--- src/rtl/quad_step_decoder.sv ---
// Quadrature A/B front end: two-flop sync, per-channel glitch filter, Gray-code
// step/direction decode with illegal-transition flagging and a wrap-around position.
module quad_step_decoder #(
    parameter int unsigned WIDTH         = 8,
    parameter int unsigned FILTER_CYCLES = 4
) (
    input  logic             clk,
    input  logic             rst_n,
    input  logic             ena,
    input  logic             quad_a,
    input  logic             quad_b,
    input  logic             hold,
    input  logic             clear,
    output logic             step,
    output logic             dir,
    output logic             err,
    output logic             err_sticky,
    output logic             ready,
    output logic [WIDTH-1:0] position
);

    localparam int unsigned CNT_W  = 4;
    localparam int unsigned INIT_W = 5;
    localparam logic [CNT_W-1:0]  FILT_LAST = CNT_W'(FILTER_CYCLES);
    localparam logic [INIT_W-1:0] INIT_LAST = INIT_W'(FILTER_CYCLES + 1);

    typedef enum logic [0:0] {
        ST_INIT  = 1'b0,
        ST_TRACK = 1'b1
    } state_e;

    // Channel vectors are packed {A, B}: bit 1 = A, bit 0 = B.
    logic [1:0]            sync1_q, sync1_d;
    logic [1:0]            sync2_q, sync2_d;
    logic [1:0]            filt_q, filt_d;
    logic [1:0][CNT_W-1:0] flt_cnt_q, flt_cnt_d;
    logic [1:0]            prev_q, prev_d;
    logic [INIT_W-1:0]     init_cnt_q, init_cnt_d;
    state_e                state_q, state_d;
    logic                  step_q, step_d;
    logic                  dir_q, dir_d;
    logic                  err_q, err_d;
    logic                  sticky_q, sticky_d;
    logic                  ready_q, ready_d;
    logic [WIDTH-1:0]      pos_q, pos_d;

    logic [1:0]            delta_c;
    logic                  up_c;
    logic [CNT_W-1:0]      cnt_inc_c [2];

    // Synchroniser always samples, even while disabled.
    always_comb begin
        sync1_d = {quad_a, quad_b};
        sync2_d = sync1_q;
    end

    // Filter: a channel only follows the synced level after FILTER_CYCLES mismatching cycles.
    always_comb begin
        filt_d    = filt_q;
        flt_cnt_d = flt_cnt_q;
        for (int i = 0; i < 2; i++) begin
            cnt_inc_c[i] = CNT_W'(flt_cnt_q[i] + CNT_W'(1));
            if (ena) begin
                if (sync2_q[i] != filt_q[i]) begin
                    if (cnt_inc_c[i] == FILT_LAST) begin
                        filt_d[i]    = sync2_q[i];
                        flt_cnt_d[i] = '0;
                    end else begin
                        flt_cnt_d[i] = cnt_inc_c[i];
                    end
                end else begin
                    flt_cnt_d[i] = '0;
                end
            end
        end
    end

    // Exactly one bit changed: up when previous A differs from current B.
    assign delta_c = prev_q ^ filt_q;
    assign up_c    = prev_q[1] ^ filt_q[0];

    // Decode FSM: INIT lets the filters settle, TRACK decodes transitions.
    always_comb begin
        state_d    = state_q;
        init_cnt_d = init_cnt_q;
        prev_d     = prev_q;
        step_d     = 1'b0;
        err_d      = 1'b0;
        dir_d      = dir_q;
        sticky_d   = sticky_q;
        ready_d    = ready_q;
        pos_d      = pos_q;

        case (state_q)
            ST_INIT: begin
                ready_d = 1'b0;
                if (ena) begin
                    if (init_cnt_q == INIT_LAST) begin
                        state_d    = ST_TRACK;
                        init_cnt_d = '0;
                        prev_d     = filt_q;
                        ready_d    = 1'b1;
                    end else begin
                        init_cnt_d = INIT_W'(init_cnt_q + INIT_W'(1));
                    end
                end
            end
            ST_TRACK: begin
                ready_d = 1'b1;
                if (ena) begin
                    prev_d = filt_q;
                    if (delta_c == 2'b11) begin
                        err_d    = 1'b1;
                        sticky_d = 1'b1;
                    end else if (delta_c != 2'b00) begin
                        step_d = 1'b1;
                        dir_d  = up_c;
                        if (!hold) begin
                            pos_d = up_c ? WIDTH'(pos_q + WIDTH'(1))
                                         : WIDTH'(pos_q - WIDTH'(1));
                        end
                    end
                end
            end
            default: begin
                state_d    = ST_INIT;
                init_cnt_d = '0;
                ready_d    = 1'b0;
            end
        endcase

        if (clear) begin
            pos_d    = '0;
            sticky_d = 1'b0;
        end
    end

    always_ff @(posedge clk or negedge rst_n) begin
        if (!rst_n) begin
            sync1_q    <= '0;
            sync2_q    <= '0;
            filt_q     <= '0;
            flt_cnt_q  <= '0;
            prev_q     <= '0;
            init_cnt_q <= '0;
            state_q    <= ST_INIT;
            step_q     <= 1'b0;
            dir_q      <= 1'b0;
            err_q      <= 1'b0;
            sticky_q   <= 1'b0;
            ready_q    <= 1'b0;
            pos_q      <= '0;
        end else begin
            sync1_q    <= sync1_d;
            sync2_q    <= sync2_d;
            filt_q     <= filt_d;
            flt_cnt_q  <= flt_cnt_d;
            prev_q     <= prev_d;
            init_cnt_q <= init_cnt_d;
            state_q    <= state_d;
            step_q     <= step_d;
            dir_q      <= dir_d;
            err_q      <= err_d;
            sticky_q   <= sticky_d;
            ready_q    <= ready_d;
            pos_q      <= pos_d;
        end
    end

    assign step       = step_q;
    assign dir        = dir_q;
    assign err        = err_q;
    assign err_sticky = sticky_q;
    assign ready      = ready_q;
    assign position   = pos_q;

endmodule

--- config.mk ---
export PLATFORM = ihp-sg13g2
export DESIGN_NAME = quad_step_decoder
export DESIGN_NICKNAME = d
export VERILOG_FILES = /design/src/rtl/quad_step_decoder.sv
export SDC_FILE = /design/constraint.sdc
export NUM_CORES = 1
export LEC_CHECK = 0
export ABC_AREA = 1
export CAP_MARGIN = 0
export CORE_ASPECT_RATIO = 1.2
export CORE_MARGIN = 30
export CORE_UTILIZATION = 61
export DETAILED_ROUTE_END_ITERATION = 16
export DONT_BUFFER_PORTS = 1
export PLACE_DENSITY_LB_ADDON = 0.25
export SKIP_CTS_REPAIR_TIMING = 1
export SLEW_MARGIN = 40
export SYNTH_ARGS = -nofsm -noshare
export SYNTH_HDL_FRONTEND = slang
export SYNTH_SLANG_ARGS = --single-unit
--- constraint.sdc ---
create_clock -name clk -period 1.75 [get_ports clk]
set_clock_uncertainty 0.1 [all_clocks]
set_input_delay 0.175 -clock clk [delete_from_list [all_inputs] [get_ports clk]]
set_output_delay 0.175 -clock clk [all_outputs]
set_load 0.005 [all_outputs]
==> flow_summary.toml, run 1 <==
[setup_path]
r2r_cells = 11
path_depth = 11
cp_slowest_cell = "xor2_1"
critPathMaxFanout = 6
crit_required_ns = 1.75
cp-end-kind = "flip-flop"
crit_chain = "xor2_1, buf_2, nand2_1, nand3_1, nand3_1, nand2_2, nand2_2, nand2_2, nand2_2, nand2b_2, nor2b_2"
path_common_cell = "nand2_2"
slowest_delay_ns = 0.28
r2r-start = "filt_q[0]$_DFFE_PN0P_"
crit_arrival_ns = 1.61
r2r_slack_ns = 0.14
crit_family = "simple AND/OR/NAND/NOR gates"
path_class = "flip-flop to flip-flop"
r2r-end = "position[7]$_DFFE_PN0P_"
path_buf_inv = 1
startpoint_type = "flip-flop"

[synthesis]
synth_area_leaders = "dfrbpq_1, nand2_1, nor2_1"
yosysTopAreaCell = "dfrbpq_1"
yosys_warnings = 1
yosys_register_bits = 34
synth_compound_area_share_pct = 6.92
syn_area_per_cell_um2 = 15.2
synth-xor-area-share_pct = 5.16
synth_top_cell_area_share_pct = 53.9
syn_area_um2 = 3090
synth_comb_area_leader = "simple AND/OR/NAND/NOR gates"
synthSimpleGateAreaFrac_pct = 27.3
yosysUniqueCellTypes = 24
syn_inst = 204
syn-num-nets = 211
muxShareOfSynthArea_pct = 0.587
seq_area_frac_synth_pct = 53.9

[clocking]
cts_root_buffer = "buf_4"
cts-htree-levels = 3
clockBufferDepth = 2
clk_latency_ns = 0.21
clock-sinks = 34
tritoncts = "built"
clkSlewWorstSetupHoldPaths_ns = 0.04
numCtsBuffers = 9

[status]
violations = "hold timing, fanout limit"
outcome = "finished, violations left"

[timing]
period_share_pct = 92.0
relSlewSlack_pct = 89.4
rsz0062_at_grt = "no"
hold_violations = 1
tightest_slew_ns = 0.266
holdWs_ns = -0.00527
slew_viol_final = 0
setup_slack_ns = 0.141
drv_fanout = 1
finalCriticalPeriod_ns = 1.61
fmax_mhz = 621
tns_ns = 0
setup-violations-final = 0

[power_and_ir_drop]
power_density_nw_per_um2 = 745
leakage_nw = 114
ir_worst_vdd_mv = 16.3
total_power_mw = 2.52

[floorplanning]
die-area_um2 = 17200
dieWidth_um = 125
design.portCount = 20
n_tap_cell = 0
fp-row-count = 20
coreArea_um2 = 4860
die_h_um = 138
start_util_pct = 63.6

[finish]
drive_above_1_share_pct = 11.1
fin_nets = 229
num_antenna_cells = 0
design_area_um2 = 3380
area_growth_pct = 9.39

[detailed_routing]
drt_iter0_markers = 57
routed_wirelength_mm = 4.99
vias = 1370
routedWlPerCell_um = 22.1
metal3_length_mm = 2.02
final_antenna_net_count = 0
drtPass1Iterations = 4
metal2_length_mm = 2.80
drcViolationCount = 0
via_per_inst = 6.06
wl_metal4_um = 171

[hold_path]
hp-start = "ena"
min_to = "flt_cnt_q[0]$_DFFE_PN0P_"
worstHoldPathCells = 2
hold_path.class = "primary input to flip-flop"

[place]
post_dp_cell_area_um2 = 3080
dp_slack_ns = 0.0864
dp_hpwl_mm = 3.66
port_buffers = 0
gp_congestion = 0.481

[grt]
grt_pass1_vias = 1335
grtUsageTotal_pct = 4.16
grt_start_max_net_pins = 35
grt_remaining_overflow = 0
grt_pass1_wl_mm = 8.11
antenna_found_initial = 0

[flow_run]
maxCapViolCount = 0
flip-flops by register name (all words and copies together), names as in the netlist:
| name | flops |
|---|---|
| init_cnt_q | 5 |
| filt_q | 2 |
| err | 1 |
| err_sticky | 1 |
| dir | 1 |
| position | 8 |
| ready | 1 |
| step | 1 |
| flt_cnt_q | 8 |
| sync2_q | 2 |
| prev_q | 2 |
| sync1_q | 2 |
cells in the mapped netlist (all sizes together):
| cell type | n |
|---|---|
| nand2 | 35 |
| nand2b | 4 |
| inv | 33 |
| nand4 | 1 |
| nor4 | 1 |
| nor2 | 32 |
| mux2 | 1 |
| nand3 | 14 |
| and2 | 2 |
| nor2b | 2 |
| a21oi | 12 |
| buf | 1 |
| xnor2 | 4 |
| nor3 | 9 |
| nand3b | 1 |
| o21ai | 11 |
| xor2 | 7 |
| dfrbpq | 34 |
report_power, final:
part           switching [mW]  internal [mW]  total [mW]
registers               0.102           1.30        1.40
logic                   0.440          0.292       0.731
clock network           0.188          0.199       0.386
total                   0.730           1.79        2.52
cell type report:
class / count / area (um^2)
clock buffers: 9 / 131
clock inverters: 6 / 32.7
fillers: 219 / 1480
inverters: 33 / 183
multi-input cells: 136 / 1240
flip-flops and latches: 34 / 1670
repair buffers: 8 / 134
logic make-up after synthesis:
logic type | after synthesis
mux | 1
simple gates | 101
flops | 34
xor+xnor | 11
buf+inv | 34
compound gates | 23
through the flow:
stage	hold slack, ns	utilization [%]	instances
2_1_floorplan	0.0836	-	204
3_3_place_gp	0.0861	63.4	203
3_5_place_dp	0.0870	63.4	203
4_1_cts	-0.124	66.8	218
5_1_grt	0.00768	69.6	226
6_report	-0.00527	69.6	226
metal layers:
metal / global-route usage [%] / part of all wire, % / vias to the layer above
Metal4: 0 / 3.4 / 0
Metal5: 0 / 0 / -
Metal3: 6.02 / 40 / 40
Metal1: - / - / 707
Metal2: 11.2 / 56 / 623
cell usage in the layout, fill, tap and decap left out, drive strengths merged, types with 4 or more instances in the layout:
cell type	instances
dlygate4sd3	4
a21oi	12
xnor2	4
o21ai	11
nor2	32
nor3	9
nand3	14
nand2	35
inv	39
dfrbpq	34
buf	13
nand2b	4
xor2	7
worst max path at each step:
stage	end	start	slack (ns)
3_3_place_gp	position[7]$_DFFE_PN0P_	filt_q[0]$_DFFE_PN0P_	0.21
6_report	position[7]$_DFFE_PN0P_	filt_q[0]$_DFFE_PN0P_	0.14
2_1_floorplan	position[7]$_DFFE_PN0P_	filt_q[0]$_DFFE_PN0P_	0.31
4_1_cts	position[7]$_DFFE_PN0P_	filt_q[0]$_DFFE_PN0P_	0.07
3_5_place_dp	position[7]$_DFFE_PN0P_	filt_q[0]$_DFFE_PN0P_	0.09
5_1_grt	position[7]$_DFFE_PN0P_	filt_q[0]$_DFFE_PN0P_	0.02
Power figures use the tool's default switching activity.
==> run 2: changes to the inputs <==
--- a/config.mk
+++ b/config.mk
@@ -9,7 +9,7 @@
 export CAP_MARGIN = 0
 export CORE_ASPECT_RATIO = 1.2
 export CORE_MARGIN = 30
-export CORE_UTILIZATION = 61
+export CORE_UTILIZATION = 40
 export DETAILED_ROUTE_END_ITERATION = 16
 export DONT_BUFFER_PORTS = 1
 export PLACE_DENSITY_LB_ADDON = 0.25
==> flow_summary.toml, run 2 (same netlist as run 1, synthesis figures left out) <==
[clocking]
clock-sinks = 34
clockBufferDepth = 2
numCtsBuffers = 9
tritoncts = "built"
cts-htree-levels = 3
cts_root_buffer = "buf_4"
clk_latency_ns = 0.22
clkSlewWorstSetupHoldPaths_ns = 0.04

[finish]
final_cell_mix = "inv_1, dfrbpq_1, nor2_1, nand2_1, nand3_1"
num_antenna_cells = 0
drive_above_1_share_pct = 10.7
area_growth_pct = 8.86
utilization_pct = 44.7
final_common_cell = "inv_1"
fin_nets = 227

[place]
dp_hpwl_mm = 3.45
dp_slack_ns = 0.247
gp_congestion = 0.472
port_buffers = 0

[setup_path]
crit_required_ns = 1.76
critPathMaxFanout = 5
path_class = "flip-flop to flip-flop"
startpoint_type = "flip-flop"
r2r_cells = 12
r2r_slack_ns = 0.25
path_common_cell = "nand2_2"
crit_chain = "xor2_1, nor2_2, a21oi_2, nand2_2, nand3_1, nand3_1, nand2_2, nand2_2, nand2_2, nand2_2, nand2b_2, nor2b_2"
r2r-start = "filt_q[0]$_DFFE_PN0P_"
crit_arrival_ns = 1.51
slowest_delay_ns = 0.25
cp_slowest_cell = "xor2_1"
r2r-end = "position[7]$_DFFE_PN0P_"
cp-endpoint = "position[7]$_DFFE_PN0P_"
cp-end-kind = "flip-flop"
cp-startpoint = "filt_q[0]$_DFFE_PN0P_"

[detailed_routing]
drcViolationCount = 0
vias = 1234
drt_iter0_markers = 41
drtPass1Iterations = 4
metal3_length_mm = 1.88
dr.max_layer_used = "Metal4"
wl_metal4_um = 33
via_per_inst = 5.51
final_antenna_net_count = 0
routed_wirelength_mm = 4.81
metal2_length_mm = 2.89
routedWlPerCell_um = 21.5

[power_and_ir_drop]
internal_power_mw = 1.78
clkPwrFrac_pct = 15.9
seq_power_share_pct = 57.2
power_density_nw_per_um2 = 729
p_sw_share_pct = 27.6
ir_worst_vdd_mv = 4.24
total_power_mw = 2.45
power_switching_uw = 679
combPwrFrac_pct = 26.9
leakage_nw = 272

[timing]
relSlewSlack_pct = 91.1
drv_fanout = 1
slew_viol_final = 0
period_share_pct = 85.8
hold_violations = 0
holdWs_ns = 0.0190
setup-violations-final = 0
finalCriticalPeriod_ns = 1.50
tns_ns = 0
fmax_mhz = 666
tightest_slew_ns = 0.222
setup_slack_ns = 0.248
rsz0062_at_grt = "no"

[floorplanning]
dieWidth_um = 140
fp-row-count = 25
n_tap_cell = 0
die_h_um = 156
design.portCount = 20
coreArea_um2 = 7530
start_util_pct = 41.1
die-area_um2 = 21900

[status]
outcome = "finished, violations left"
violations = "fanout limit"

[grt]
grt_pass1_vias = 1234
grt_remaining_overflow = 0
grt_start_max_net_pins = 35
grtUsageTotal_pct = 3.19
grt_pass1_wl_mm = 7.44
antenna_found_initial = 0

[flow_run]
maxCapViolCount = 0

[hold_path]
hp-start = "clear"
hold_path.class = "primary input to flip-flop"
[run 2: power by group through the flow]
stage	Clock, mW	Combinational [mW]	Sequential (mW)
4_1_cts	0.407	0.643	1.42
3_3_place_gp	0	0.638	1.43
6_report	0.389	0.661	1.40
3_5_place_dp	0	0.636	1.43
5_1_grt	0.434	0.743	1.43
2_1_floorplan	0	0.549	1.38
[run 2: stage by stage]
step / instances / area [um^2]
2_1_floorplan: 204 / 3090
3_3_place_gp: 204 / 3090
3_5_place_dp: 204 / 3090
4_1_cts: 219 / 3260
5_1_grt: 224 / 3370
6_report: 224 / 3370
[run 2: layout make-up]
cell class / instances / area [um^2]
clock buffer: 9 / 131
clock inverter: 6 / 32.7
fill: 478 / 4160
inverter: 33 / 183
multi-input combinational: 136 / 1240
sequential: 34 / 1670
timing repair buffer: 6 / 118
[run 2: how the worst min path moves through the flow]
stage | endpoint | slack [ns] | cells past startpoint
floorplan | sync2_q[0]$_DFF_PN0_ | 0.08 | 0
global placement | sync2_q[0]$_DFF_PN0_ | 0.09 | 0
detailed placement | sync2_q[1]$_DFF_PN0_ | 0.09 | 0
CTS | sync1_q[0]$_DFF_PN0_ | -0.14 | 0
global route | position[6]$_DFFE_PN0P_ | 0.009 | 3
finish | position[6]$_DFFE_PN0P_ | 0.02 | 3
[run 2: worst max-delay path, delay by kind of cell, from the launching register on]
family | cells | cell delay, ns
AND/OR/NAND/NOR | 10 | 0.69
AO/OA/AOI/OAI | 1 | 0.09
flip-flops | 1 | 0.24
XOR/XNOR | 1 | 0.25
[run 2: layer usage]
metal | up-vias | GRT usage (%)
Metal1 | 706 | -
Metal2 | 524 | 8.79
Metal3 | 4 | 4.51
Metal4 | 0 | 0
Metal5 | - | 0
